### config.mk
export PLATFORM = asap7
export DESIGN_NAME = speed_sched
export DESIGN_NICKNAME = d
export VERILOG_FILES = /design/src/rtl/speed_sched_pkg.sv /design/src/rtl/speed_sched_rr_pick.sv /design/src/rtl/speed_sched.sv
export SDC_FILE = /design/constraint.sdc
export NUM_CORES = 1
export LEC_CHECK = 0
export BUFFER_PORTS_ARGS = -buffer_cell BUFx2_ASAP7_75t_R
export CORE_UTILIZATION = 39
export CORNER = WC
export CTS_CLUSTER_DIAMETER = 40
export DETAILED_ROUTE_END_ITERATION = 16
export PLACE_DENSITY_LB_ADDON = 0.12
export SLEW_MARGIN = 10
export SYNTH_ARGS = -nofsm -noshare
export SYNTH_HDL_FRONTEND = slang
export SYNTH_SLANG_ARGS = --single-unit
### constraint.sdc
# times in ps, capacitances in fF
create_clock -name sys_clk -period 678 [get_ports sys_clk]
set_input_delay 33.9 -clock sys_clk [delete_from_list [all_inputs] [get_ports sys_clk]]
set_output_delay 33.9 -clock sys_clk [all_outputs]
set_load 0.5 [all_outputs]
### src/rtl/speed_sched_pkg.sv
`default_nettype none
// ============================================================================
// Module   : speed_sched_pkg
// Brief    : Shared types and constants for the round-robin rate scheduler.
// Revision : 1.0
// ============================================================================
package speed_sched_pkg;

  typedef enum logic [1:0] {
    ST_IDLE    = 2'd0,
    ST_GUARD   = 2'd1,
    ST_MEASURE = 2'd2,
    ST_REPORT  = 2'd3
  } sched_st_t;

  localparam int MBPS_SHIFT = 20;

  function automatic int clog2(input int n);
    int r;
    r = 0;
    while ((1 << r) < n) r++;
    return r;
  endfunction

endpackage
`default_nettype wire

### src/rtl/speed_sched_rr_pick.sv
`default_nettype none
// ============================================================================
// Module   : rr_pick
// Brief    : First set mask bit at or above ptr, searching with wrap.
// Revision : 1.0
// ============================================================================
module rr_pick #(
  parameter int NCH  = 4,
  parameter int CH_W = 2
) (
  input  logic [NCH-1:0]  ch_mask,
  input  logic [CH_W-1:0] ptr,
  output logic [CH_W-1:0] pick,
  output logic            any
);

  logic [CH_W-1:0] w_idx;

  // Walk offsets from farthest to nearest so the closest hit wins.
  always_comb begin
    pick  = '0;
    w_idx = '0;
    any   = |ch_mask;
    for (int i = NCH - 1; i >= 0; i--) begin
      w_idx = CH_W'((int'(ptr) + i) % NCH);
      if (ch_mask[w_idx]) pick = w_idx;
    end
  end

endmodule
`default_nettype wire

### src/rtl/speed_sched.sv
`default_nettype none
// ============================================================================
// Module   : speed_sched
// Brief    : Round-robin byte-rate measurement over NCH channels sharing one
//            saturating accumulator; results leave on a valid/ready port.
// Revision : 1.0
// ============================================================================
module speed_sched
  import speed_sched_pkg::*;
#(
  parameter int NCH       = 4,
  parameter int NBytes    = 4,
  parameter int STS_W     = 48,
  parameter int WIN_CYC   = 100000000,
  parameter int GUARD_CYC = 4,
  localparam int CH_W     = (clog2(NCH) > 1) ? clog2(NCH) : 1
) (
  input  logic             sys_clk,
  input  logic             sys_rst_n,
  input  logic             enable,
  input  logic [NCH-1:0]   ch_mask,
  input  logic [NCH-1:0]   ch_en,
  output logic             res_valid,
  input  logic             res_ready,
  output logic [CH_W-1:0]  res_ch,
  output logic [STS_W-1:0] res_bps,
  output logic [STS_W-1:0] res_mbps,
  output logic             res_ovf,
  output logic             busy
);

  sched_st_t        r_state;
  sched_st_t        w_state_nxt;
  logic [CH_W-1:0]  r_ptr;
  logic [CH_W-1:0]  r_cur_ch;
  logic [STS_W-1:0] r_acc;
  logic             r_ovf;
  logic [31:0]      r_guard_cnt;
  logic [31:0]      r_win_cnt;
  logic [CH_W-1:0]  r_res_ch;
  logic [STS_W-1:0] r_res_bps;
  logic [STS_W-1:0] r_res_mbps;
  logic             r_res_ovf;

  logic [CH_W-1:0]  w_ptr_nxt;
  logic [CH_W-1:0]  w_pick_ptr;
  logic [CH_W-1:0]  w_pick;
  logic             w_any;
  logic             w_accept;
  logic             w_start;
  logic             w_guard_done;
  logic             w_win_done;
  logic [STS_W:0]   w_sum;
  logic [STS_W-1:0] w_acc_nxt;
  logic             w_ovf_nxt;

  localparam sched_st_t c_first_st = (GUARD_CYC == 0) ? ST_MEASURE : ST_GUARD;

  assign w_accept     = (r_state == ST_REPORT) && res_ready;
  assign w_ptr_nxt    = (r_res_ch == CH_W'(NCH - 1)) ? '0 : r_res_ch + CH_W'(1);
  // On acceptance the pick must already see the advanced pointer.
  assign w_pick_ptr   = w_accept ? w_ptr_nxt : r_ptr;
  assign w_start      = enable && w_any && ((r_state == ST_IDLE) || w_accept);
  assign w_guard_done = (r_guard_cnt == 32'(GUARD_CYC - 1));
  assign w_win_done   = (r_state == ST_MEASURE) && enable &&
                        (r_win_cnt == 32'(WIN_CYC - 1));

  rr_pick #(
    .NCH  (NCH),
    .CH_W (CH_W)
  ) u_rr_pick (
    .ch_mask (ch_mask),
    .ptr     (w_pick_ptr),
    .pick    (w_pick),
    .any     (w_any)
  );

  always_comb begin
    w_sum     = {1'b0, r_acc} + (STS_W + 1)'(NBytes);
    w_acc_nxt = r_acc;
    w_ovf_nxt = r_ovf;
    if (ch_en[r_cur_ch]) begin
      if (w_sum[STS_W]) begin
        w_acc_nxt = '1;
        w_ovf_nxt = 1'b1;
      end else begin
        w_acc_nxt = w_sum[STS_W-1:0];
      end
    end
  end

  always_comb begin
    w_state_nxt = r_state;
    case (r_state)
      ST_IDLE:    if (w_start) w_state_nxt = c_first_st;
      ST_GUARD:   if (!enable) w_state_nxt = ST_IDLE;
                  else if (w_guard_done) w_state_nxt = ST_MEASURE;
      ST_MEASURE: if (!enable) w_state_nxt = ST_IDLE;
                  else if (w_win_done) w_state_nxt = ST_REPORT;
      ST_REPORT:  if (w_accept) w_state_nxt = w_start ? c_first_st : ST_IDLE;
      default:    w_state_nxt = ST_IDLE;
    endcase
  end

  always_ff @(posedge sys_clk or negedge sys_rst_n) begin
    if (!sys_rst_n) begin
      r_state     <= ST_IDLE;
      r_ptr       <= '0;
      r_cur_ch    <= '0;
      r_acc       <= '0;
      r_ovf       <= 1'b0;
      r_guard_cnt <= '0;
      r_win_cnt   <= '0;
      r_res_ch    <= '0;
      r_res_bps   <= '0;
      r_res_mbps  <= '0;
      r_res_ovf   <= 1'b0;
    end else begin
      r_state <= w_state_nxt;
      if (w_start) begin
        r_cur_ch    <= w_pick;
        r_acc       <= '0;
        r_ovf       <= 1'b0;
        r_guard_cnt <= '0;
        r_win_cnt   <= '0;
      end else if (r_state == ST_GUARD) begin
        r_guard_cnt <= r_guard_cnt + 32'd1;
      end else if (r_state == ST_MEASURE) begin
        r_win_cnt <= r_win_cnt + 32'd1;
        r_acc     <= w_acc_nxt;
        r_ovf     <= w_ovf_nxt;
      end
      if (w_win_done) begin
        r_res_ch   <= r_cur_ch;
        r_res_bps  <= w_acc_nxt;
        r_res_mbps <= w_acc_nxt >> MBPS_SHIFT;
        r_res_ovf  <= w_ovf_nxt;
      end
      if (w_accept) r_ptr <= w_ptr_nxt;
    end
  end

  assign res_valid = (r_state == ST_REPORT);
  assign busy      = (r_state != ST_IDLE);
  assign res_ch    = r_res_ch;
  assign res_bps   = r_res_bps;
  assign res_mbps  = r_res_mbps;
  assign res_ovf   = r_res_ovf;

endmodule
`default_nettype wire

# Yosys cells after proc, flatten, opt, wreduce, memory -nomap -nowiden
# Cells that the tools add are included.
# totals
reg_bits	198
in_bits	12
output_inout_bits	101
# classes
addsub	7
order_cmp	5
eq_ne	11
muxes	39
n_reduce_logical	13
# op_table
cell	count
48-bit two-way mux	5
32-bit two-way mux	5
32-bit by 1-bit adder with 32-bit output, second input constant	2
48-bit by 3-bit adder with 49-bit output, second input constant	1
32-bit by 2-bit equality test with 1-bit output, second input constant	1
32-bit by 27-bit equality test with 1-bit output, second input constant	1
2-bit two-way mux	12
2-bit by 3-bit less-than comparator with 1-bit output, second input constant	5
1-bit two-way mux	11
1-bit binary-select mux with 2-bit select	5
2-bit case mux with 4 select lines	1
2-bit equality test, second input constant	3
3-bit inequality test, second input constant	2
2-bit nonzero test	3
1-bit logical AND	5
2-bit by 1-bit adder with 2-bit output, second input constant	2
2-bit adder, second input constant	2
2-bit inequality test, second input constant	2
4-bit AND reduction	1
4-bit OR reduction	1
2-bit by 1-bit equality test with 1-bit output, second input constant	1
2-bit logical NOT	1
2-bit by 1-bit inequality test with 1-bit output, second input constant	1
2-bit AND reduction	1
1-bit logical OR	1

# Longest topological paths before layout
# Gate-level depths: netlist of the first run.
# depth
depth_word	10
ltp_mapped	9

# By module
# Synthesis of the first run repeated with hierarchy kept, for this count alone.
# hier_totals
hier_cells	1101
hier_area_um2	154.840
# by_module_without_submodules
mod	n_inst	cells_each	area_per_inst_um2	seq_area_each_um2
speed_sched	1	1085	153.382	64.444
rr_pick	1	16	1.458	0.000

# Least setup slack after synthesis of the first run
# No wires, ideal clock.
# synth_path
kind	flip-flop to flip-flop
from	reg r_acc[10]
to	reg r_res_bps[27], in the netlist res_bps[27]
setup_time_ps	34.0
arrival_time_ps	553.0
path_slack_ps	91.0
stages_incl_launch_ff	9
period_less_slack_ps	587.0
path_cell_list	DFFASRHQNx1 -> OR4x1 -> OR5x1 -> OR4x1 -> OR2x2 -> BUFx6f -> NAND2x2 -> BUFx3 -> OA21x2
# synth_via
elab_chain_cells	3
# synth_rtl
item	line_no	source
start, declared	speed_sched.sv:36	logic [STS_W-1:0] r_acc;
start signal, assigned	speed_sched.sv:130	r_acc <= w_acc_nxt;
48-bit by 3-bit adder with 49-bit output	speed_sched.sv:79	w_sum = {1'b0, r_acc} + (STS_W + 1)'(NBytes);
48-bit two-way mux	speed_sched.sv:83	if (w_sum[STS_W]) begin
48-bit two-way mux	speed_sched.sv:82	if (ch_en[r_cur_ch]) begin
end signal, assigned	speed_sched.sv:135	r_res_bps <= w_acc_nxt;
end, declared	speed_sched.sv:41	logic [STS_W-1:0] r_res_bps;
# No other way between the ends.
# A chain may end at the register's enable or synchronous reset.

# Worst setup path in the final report of the first run
# layout_path
from	reg r_acc[4]
to	reg r_res_bps[29], in the netlist res_bps[29]
# Same word-level chain as after synthesis.

==> results of run 1 <==
[metrics by stage]
step / hold slack [ps] / power (mW) / cell area (um2) / cells / worst slack (ps)
6_report: 5.897 / 0.5219 / 173.3 / 1495 / 63.61
3_3_place_gp: 60.15 / 0.3154 / 166.8 / 1448 / 72.18
4_1_cts: 3.618 / 0.5268 / 173.3 / 1495 / 66.17
5_1_grt: 1.367 / 0.5452 / 173.3 / 1495 / 48.10
3_5_place_dp: 57.91 / 0.3158 / 166.8 / 1448 / 72.55
2_1_floorplan: 5.652 / 0.2934 / 162.3 / 1301 / 90.97
[per-layer routing]
| layer | part of all wire | vias to the layer above | track usage |
|---|---|---|---|
| M1 | - | 4114 | - |
| M2 | 0.42 | 6290 | 0.2091 |
| M3 | 0.49 | 519 | 0.1735 |
| M4 | 0.065 | 95 | 0.01866 |
| M5 | 0.024 | 0 | 0.02207 |
| M6 | 0 | 0 | 0 |
| M7 | 0 | - | 0 |
[cell families after synthesis]
kind of cell    Yosys count  synth area share
flops                   170            0.4182
other cells               2         0.0005676
xor+xnor                 71           0.07408
buf+inv                 243           0.09555
simple gates            385            0.2413
compound gates          242            0.1703
[critical path: stages (launching register included)]
cell and delay (ps):
DFFASRHQNx1 114, OR3x1 63, OR3x1 83, OR3x1 130, OR5x1 106, XNOR2x2 51, OA21x2 30
[flip-flops by register name (all words and copies together) (netlist names), 2 cells and up]
register     flops
r_cur_ch         2
r_acc           48
r_guard_cnt     32
res_bps         48
r_win_cnt       32
res_ch           2
r_ptr            2
r_state          2
[power by group through the flow]
stage	clock [mW]	sequential, mW	combinational (mW)
after floorplan	0	0.159	0.134
after global placement	0	0.162	0.154
after detailed placement	0	0.162	0.154
after CTS	0.209	0.159	0.159
after global routing	0.217	0.159	0.168
final	0.205	0.159	0.158
[synth_stat cells (2+ instances only)]
library cell	number
AND5x1	12
XOR2x2	31
OAI21x1	50
OR4x1	80
OAI22x1	2
OR2x2	23
INVx1	112
OA22x2	2
OR5x1	37
OA211x2	8
NOR2x1	21
AO22x1	18
AND2x2	54
AND3x1	28
DFFASRHQNx1	170
AO21x1	76
BUFx6f	3
AO221x1	4
AOI211x1	3
AO22x2	2
AND4x1	20
AO32x1	8
XNOR2x1	2
OA21x2	53
BUFx3	4
BUFx2	124
OR3x1	70
NOR3x1	4
AOI21x1	13
NAND2x1	33
XNOR2x2	38
[cell type report]
cell class	count	area (um2)	share of cell area
multi-input cells	698	74.85	0.4319
flip-flops and latches	170	64.44	0.3718
repair buffers	147	11.20	0.06461
tie cells	190	8.311	0.04795
inverters	112	4.899	0.02827
clock buffers	24	4.709	0.02717
well taps	146	4.257	0.02456
clock inverters	8	0.6415	0.003702
[worst paths after layout]
kind	slack (ps)	cells after the start	to
min in group asynchronous	15	5	res_bps[13]
hold reg to reg	84	1	res_bps[45]
max in group asynchronous	566	5	r_state[0]
hold / removal	6	4	r_ptr[1]
setup reg to reg	64	6	res_bps[29]
setup / recovery	64	6	res_bps[29]
[timing repair]
item,CTS,global route
hold buffers,15,0
hold endpoints to repair,70,0
setup buffers,0,0
==> flow_summary_export.csv, run 1 <==
group,metric,value,unit
floorplanning,ios,113,
floorplanning,fp-row-count,73,
global_routing,grt_max_degree,64,
power,internal-power,323.8,uW
min_path,min_path_type,"in2reg",
critical_path,critPathMaxFanout,19,
final_layout,area_growth,12.46,%
clocking,cts_buffers,17,
routing,wl_per_cell,2.284,um
global_routing,grt-ovfl-total,0,
clocking,clk_pin_slew,27,ps
floorplanning,die_h,21.88,um
clocking,cts_sinks,170,
critical_path,critPathArrivalTime,712,ps
final_layout,antenna_cells,0,
routing,vias,11020,
floorplanning,initial_utilization,0.3945,
power,p_sw_frac,0.3757,
synthesis,ys_seq_area_frac,0.4182,
routing,drtIter0Drc,273,
sta,slew_viol_final,0,
synthesis,synth_cell_types,39,
synthesis,avgSynthCellArea,0.1385,um2
clocking,cts_tree,"built",
synthesis,ys_top_cells_by_area,"DFFASRHQNx1 42%, BUFx2 5.9%, OR4x1 5.3%",
floorplanning,core,390.6,um2
critical_path,critPathCaptureType,"flop",
critical_path,r2r-start,"r_acc[4]",
final_layout,final_nets,1348,
power,cellLeakagePower,1979,nW
routing,antenna_left,0,
sta,fin_crit,614.4,ps
placement,dp_hpwl,2400,um
power,ir_drop,1.503,mV
placement,numPortBuffers,92,
sta,fin_crit_sh,0.9062,
clocking,cts.htree.levels,4,
synthesis,postSynthCellCount,1113,
sta,tns,0,ps
global_routing,grt_pass1_wl,5354,um
synthesis,syn-cell-area,154.1,um2
sta,fmax,1628,MHz
power,power_switching,196.1,uW
routing,wl_m2,1419,um
critical_path,setup.worst_path.start_class,"flop",
sta,fin_skew,8.348,ps
clocking,insertion_delay,130,ps
global_routing,grt.total_usage,0.08655,
sta,setup_violations,0,
synthesis,ys_warn_count,1,
job,max_cap_violations,0,
routing,dr_wl_m3,1689,um
routing,vias_per_cell,7.370,
critical_path,cp.required,776,ps
routing,dr_wl_m4,223,um
clocking,cts-root-buf,"BUFx4",
placement,place_congestion,0.5486,
power,pwr-share-seq,0.304,
synthesis,yosys_register_bits,170,
clocking,cts_max_path_buffers,2,
power,power_density,3011,nW/um2
power,pwr-share-comb,0.303,
final_layout,n_fill_cell,2096,
outcome,status,"completed",
synthesis,synth_flop_cell,"DFFASRHQNx1",
sta,tightest_slew,251.1,ps
final_layout,drive_above_1_share,0.2928,
final_layout,layout_common_cells,"170 x DFFASRHQNx1, 170 x TIEHIx1, 138 x BUFx2, 112 x INVx1, 80 x OR4x1",
min_path,hold_path_startpoint,"res_ready",
global_routing,grt_pass1_vias,10020,
floorplanning,fp.dieW,21.88,um
power,p_clk_frac,0.393,
synthesis,synthArstFlopShare,1.000,
synthesis,yosysTopAreaCellShare,0.4182,
critical_path,cp-startpoint,"r_acc[4]",
routing,firstDrtPassIters,4,
sta,slew_headroom,0.2153,
routing,drc,0,
sta,hold_viol,0,
critical_path,worstSetupPathType,"reg2reg",
final_layout,utilization,0.4437,
floorplanning,die_area,478.6,um2
synthesis,synth_area_leader_cell,"DFFASRHQNx1",
sta,rsz0062_at_grt,"no",
routing,totalWireLength,3414,um
No activity file was read; power rests on OpenSTA's default activity.
==> run 2: changes to the inputs <==
ABC_AREA = 1   (was default)
HOLD_SLACK_MARGIN = 3.0   (was default)
==> flow_summary_export.csv, run 2 <==
group,metric,value,unit
placement,place_congestion,0.5875,
placement,dp_hpwl,3035,um
sta,rsz0062_at_grt,"no",
sta,slew_headroom,0.2962,
clocking,insertion_delay,136,ps
critical_path,critPathArrivalTime,678,ps
synthesis,avgSynthCellArea,0.1250,um2
sta,fmax,1715,MHz
routing,drc,0,
critical_path,cp.required,773,ps
clocking,cts_buffers,17,
synthesis,synth_flop_cell,"DFFASRHQNx1",
synthesis,syn-cell-area,175.6,um2
clocking,cts_max_path_buffers,2,
sta,fin_skew,10.19,ps
global_routing,grt_max_degree,70,
sta,hold_viol,0,
final_layout,n_fill_cell,2514,
synthesis,yosys_register_bits,170,
routing,firstDrtPassIters,4,
final_layout,final_nets,1654,
outcome,status,"completed",
final_layout,utilization,0.4399,
min_path,min_path_type,"in2reg",
routing,totalWireLength,4083,um
job,max_cap_violations,0,
sta,slew_viol_final,0,
placement,numPortBuffers,92,
power,cellLeakagePower,2153,nW
synthesis,synth_common_cells,"194 x INVx1, 170 x DFFASRHQNx1, 167 x NAND2x1",
routing,vias,12820,
clocking,cts_sinks,170,
global_routing,grt.total_usage,0.09459,
final_layout,area_growth,11.64,%
floorplanning,fp-row-count,78,
final_layout,layout_common_cells,"191 x INVx1, 170 x DFFASRHQNx1, 170 x TIEHIx1, 167 x NAND2x1, 148 x OAI21x1",
critical_path,setup.worst_path.start_class,"flop",
synthesis,synthMostInstantiatedCell,"INVx1",
critical_path,reg2reg_slack,95,ps
floorplanning,core,445.8,um2
critical_path,critPathMaxFanout,29,
sta,setup_violations,0,
routing,vias_per_cell,7.076,
synthesis,synth_area_leader_cell,"DFFASRHQNx1",
power,ir_drop,1.639,mV
placement,dp_cells,1765,
routing,antenna_left,0,
critical_path,worstSetupPathType,"reg2reg",
sta,fin_crit_sh,0.8598,
min_path,holdPathEnd,"r_ptr[1]",
routing,wl_per_cell,2.255,um
critical_path,r2r_end,"res_bps[21]",
synthesis,yosysTopAreaCellShare,0.3669,
floorplanning,initial_utilization,0.3940,
routing,dr_wl_m3,2133,um
global_routing,grt_pass1_wl,6415,um
sta,tightest_slew,225.2,ps
clocking,post-cts-setup-buffers,0,
floorplanning,ios,113,
sta,tns,0,ps
clocking,cts_tree,"built",
clocking,hold_buffers,13,
floorplanning,die_area,539.2,um2
routing,drtIter0Drc,182,
clocking,cts.htree.levels,4,
sta,fin_crit,583.0,ps
synthesis,ys_seq_area_frac,0.3669,
synthesis,postSynthCellCount,1405,
critical_path,r2r-start,"r_cur_ch[0]",
min_path,hold_path_startpoint,"res_ready",
critical_path,critPathCaptureType,"flop",
final_layout,layout_commonest_cell,"INVx1",
synthesis,ys_warn_count,1,
global_routing,grt-ovfl-total,0,
final_layout,fin_cells,1811,
global_routing,grt_pass1_vias,12080,
final_layout,drive_above_1_share,0.1879,
critical_path,r2r_cells,11,
routing,dr_wl_m4,257,um
floorplanning,fp.dieW,23.22,um
final_layout,antenna_cells,0,
min_path,hold_path_depth,5,
clocking,cts-root-buf,"BUFx4",
critical_path,cp-startpoint,"r_cur_ch[0]",
routing,wl_m2,1581,um
power,power_density,3147,nW/um2
synthesis,ys_top_cells_by_area,"DFFASRHQNx1 37%, OAI21x1 9.8%, NAND2x1 8.3%",
synthesis,synth_cell_types,37,
synthesis,synthArstFlopShare,1.000,
floorplanning,die_h,23.22,um
clocking,clk_pin_slew,25,ps
-- run 2: cell count changes after synthesis, moves of 19 or more --
cell | previous run | this run
NOR2x1 | 21 | 147
XNOR2x2 | 38 | 2
OA21x2 | 53 | 22
INVx1 | 112 | 194
AOI21x1 | 13 | 55
OR5x1 | 37 | 0
AND2x2 | 54 | 89
OR2x2 | 23 | 4
OR3x1 | 70 | 20
NAND2x1 | 33 | 167
OAI21x1 | 50 | 148
AND3x1 | 28 | 74
OR4x1 | 80 | 10
BUFx2 | 124 | 89
-- run 2: critical path, cell delays in order (launching register included) --
cell	delay, ps
DFFASRHQNx1	127
INVx3	31
OAI21x1	21
AOI21x1	42
NOR2x2	27
INVx2	15
BUFx5	72
AND3x1	95
NAND2x1	35
OAI21x1	26
AOI21x1	24
OAI21x1	22
-- run 2: logic make-up after synthesis --
group / Yosys count / share of synthesized area
DFF: 170 / 0.3669
buffers and inverters: 298 / 0.09397
and+or+nand+nor: 591 / 0.3148
xor gates and xnor gates: 15 / 0.01370
AOI/OAI and AO/OA: 329 / 0.2102
other: 2 / 0.0004980
-- run 2: worst max path at each step --
| stage | endpoint | slack, ps | cells past startpoint |
|---|---|---|---|
| 2_1_floorplan | r_acc[31] | 156 | 12 |
| 3_3_place_gp | res_bps[45] | 103 | 6 |
| 3_5_place_dp | r_acc[27] | 100 | 11 |
| 4_1_cts | res_bps[21] | 95 | 11 |
| 5_1_grt | res_bps[19] | 66 | 11 |
| 6_report | res_bps[21] | 95 | 11 |
-- run 2: cell type report --
type / instances / area, um2 / share of cell area
repair buffers: 131 / 10.12 / 0.05160
flip-flops and latches: 170 / 64.44 / 0.3286
clock buffers: 25 / 4.680 / 0.02387
multi-input cells: 935 / 94.61 / 0.4825
well taps: 156 / 4.549 / 0.02320
tie cells: 190 / 8.311 / 0.04238
inverters: 197 / 8.748 / 0.04461
clock inverters: 7 / 0.6269 / 0.003197
-- run 2: stage by stage --
step / worst slack, ps / instance area, um2 / power, mW / hold slack, ps
finish: 95.05 / 196.1 / 0.6171 / 14.75
global route: 66.13 / 196.1 / 0.6441 / 5.738
CTS: 95.10 / 196.0 / 0.6235 / 5.311
detailed placement: 99.96 / 189.7 / 0.4141 / 60.80
global placement: 102.5 / 189.7 / 0.4143 / 59.99
floorplan: 156.1 / 183.9 / 0.3799 / 5.652
-- run 2: layer usage --
layer / vias to the layer above / share of wire / track usage
M7: - / 0 / 0
M6: 0 / 0 / 0
M5: 0 / 0.027 / 0.02416
M4: 113 / 0.063 / 0.02177
M3: 544 / 0.52 / 0.2019
M2: 7352 / 0.39 / 0.2117
M1: 4806 / - / -
-- run 2: where the power goes --
| group | internal [mW] | switching, mW | total (mW) | leakage (nW) |
|---|---|---|---|---|
| combinational | 0.0637 | 0.160 | 0.225 | 1670 |
| clock | 0.115 | 0.0897 | 0.205 | 105 |
| sequential | 0.172 | 0.0148 | 0.187 | 376 |
==> run 3: changes to the inputs <==
CORE_UTILIZATION = 61   (was 39)
==> flow_summary_export.csv, run 3 (synthesis gave the netlist of run 2 again) <==
group,metric,value,unit
critical_path,r2r_end,"r_win_cnt[9]",
routing,totalWireLength,3660,um
routing,antenna_left,0,
final_layout,area_growth,10.98,%
critical_path,critPathCaptureType,"flop",
routing,dr_wl_m4,338,um
routing,wl_m2,1234,um
outcome,status,"completed",
critical_path,setup.worst_path.start_class,"flop",
min_path,min_path_type,"in2async",
final_layout,final_area,194.9,um2
critical_path,critPathArrivalTime,688,ps
routing,drtIter0Drc,261,
clocking,cts_buffers,17,
sta,tns,0,ps
floorplanning,initial_utilization,0.6208,
global_routing,grt_pass1_vias,11980,
final_layout,utilization,0.6890,
clocking,cts_max_path_buffers,2,
power,ir_drop,1.685,mV
sta,hold_ws,9.767,ps
critical_path,r2r_cells,9,
critical_path,reg2reg_slack,86,ps
floorplanning,fp-row-count,62,
placement,dp_hpwl,2720,um
clocking,cts-root-buf,"BUFx4",
clocking,insertion_delay,132,ps
job,max_cap_violations,0,
routing,vias,12790,
floorplanning,fp.dieW,18.97,um
final_layout,layout_common_cells,"191 x INVx1, 170 x DFFASRHQNx1, 170 x TIEHIx1, 167 x NAND2x1, 148 x OAI21x1",
placement,numPortBuffers,92,
routing,dr_wl_m3,2004,um
critical_path,cp.required,774,ps
sta,setup_violations,0,
floorplanning,die_area,359.8,um2
global_routing,grt_pass1_wl,5888,um
floorplanning,ios,113,
sta,slew_headroom,0.2408,
global_routing,grt-ovfl-total,0,
critical_path,worstSetupPathType,"reg2reg",
power,power_density,3104,nW/um2
final_layout,final_nets,1653,
sta,hold_viol,0,
global_routing,grt.total_usage,0.1254,
routing,drc,0,
final_layout,n_fill_cell,1590,
routing,firstDrtPassIters,4,
clocking,cts_tree,"built",
sta,rsz0062_at_grt,"no",
sta,fmax,1688,MHz
clocking,cts.htree.levels,4,
final_layout,layout_commonest_cell,"INVx1",
power,cellLeakagePower,2142,nW
placement,place_congestion,0.6002,
placement,pre_cts_ws,92.93,ps
sta,fin_crit_sh,0.8736,
final_layout,antenna_cells,0,
floorplanning,die_h,18.97,um
routing,vias_per_cell,7.191,
placement,post_dp_cell_area,188.7,um2
critical_path,r2r-start,"r_state[1]",
clocking,post-cts-setup-buffers,0,
floorplanning,core,282.9,um2
global_routing,grt_max_degree,79,
sta,slew_viol_final,0,
final_layout,drive_above_1_share,0.1874,
critical_path,critPathMaxFanout,18,
sta,fin_crit,592.3,ps
clocking,clk_pin_slew,26,ps
sta,tightest_slew,243.0,ps
sta,fin_skew,9.184,ps
routing,wl_per_cell,2.058,um
clocking,cts_sinks,170,
sta,setup_ws,85.70,ps
[run 3: metrics by stage]
stage / power [mW] / instances
5_1_grt: 0.6269 / 1778
3_5_place_dp: 0.4107 / 1732
4_1_cts: 0.6063 / 1777
3_3_place_gp: 0.4096 / 1732
6_report: 0.6051 / 1778
2_1_floorplan: 0.3799 / 1593
[run 3: worst max path at each step]
stage                           start            to  slack, ps  cells after the start
final                      r_state[1]  r_win_cnt[9]         86                      9
after CTS                  r_state[1]  r_win_cnt[9]         87                      9
after floorplan           r_cur_ch[0]     r_acc[31]        156                     12
after detailed placement   r_state[1]  r_win_cnt[9]         93                      9
after global placement     r_state[1]  r_win_cnt[9]         94                      9
after global routing       r_state[1]  r_win_cnt[9]         57                      9
[run 3: timing repair]
item / CTS / global route
endpoints found under the hold margin: 84 / 8
hold buffers: 13 / 1
endpoints found under the setup margin: 0 / 0
[run 3: cell type report]
type | count | area (um2) | area share
Inverter | 197 | 8.748 | 0.04488
Sequential cell | 170 | 64.44 | 0.3306
Clock inverter | 11 | 1.268 | 0.006507
Tie cell | 190 | 8.311 | 0.04263
Tap cell | 124 | 3.616 | 0.01855
Clock buffer | 21 | 3.893 | 0.01997
Timing Repair Buffer | 130 | 10.05 | 0.05153
Multi-Input combinational cell | 935 | 94.61 | 0.4853
[run 3: power breakdown]
group / total, mW / internal (mW) / switching [mW]
sequential: 0.186 / 0.172 / 0.0144
clock: 0.194 / 0.0998 / 0.0943
combinational: 0.225 / 0.0653 / 0.158
[run 3: worst max-delay path: stages, from the launching register on]
cell and delay, ps:
DFFASRHQNx1 129, NOR2x2 66, NAND2x2 45, NAND2x1 22, NAND2x1 47, NAND2x1 49, INVx3 65, NOR2x1 57
NAND2x1 32, AND3x1 41
[run 3: per-layer routing]
layer	track usage	up-vias	share of wire
M7	0	-	0
M6	0	0	0
M5	0.02467	0	0.022
M4	0.02879	112	0.092
M3	0.2797	811	0.55
M2	0.2741	7058	0.34
M1	-	4804	-
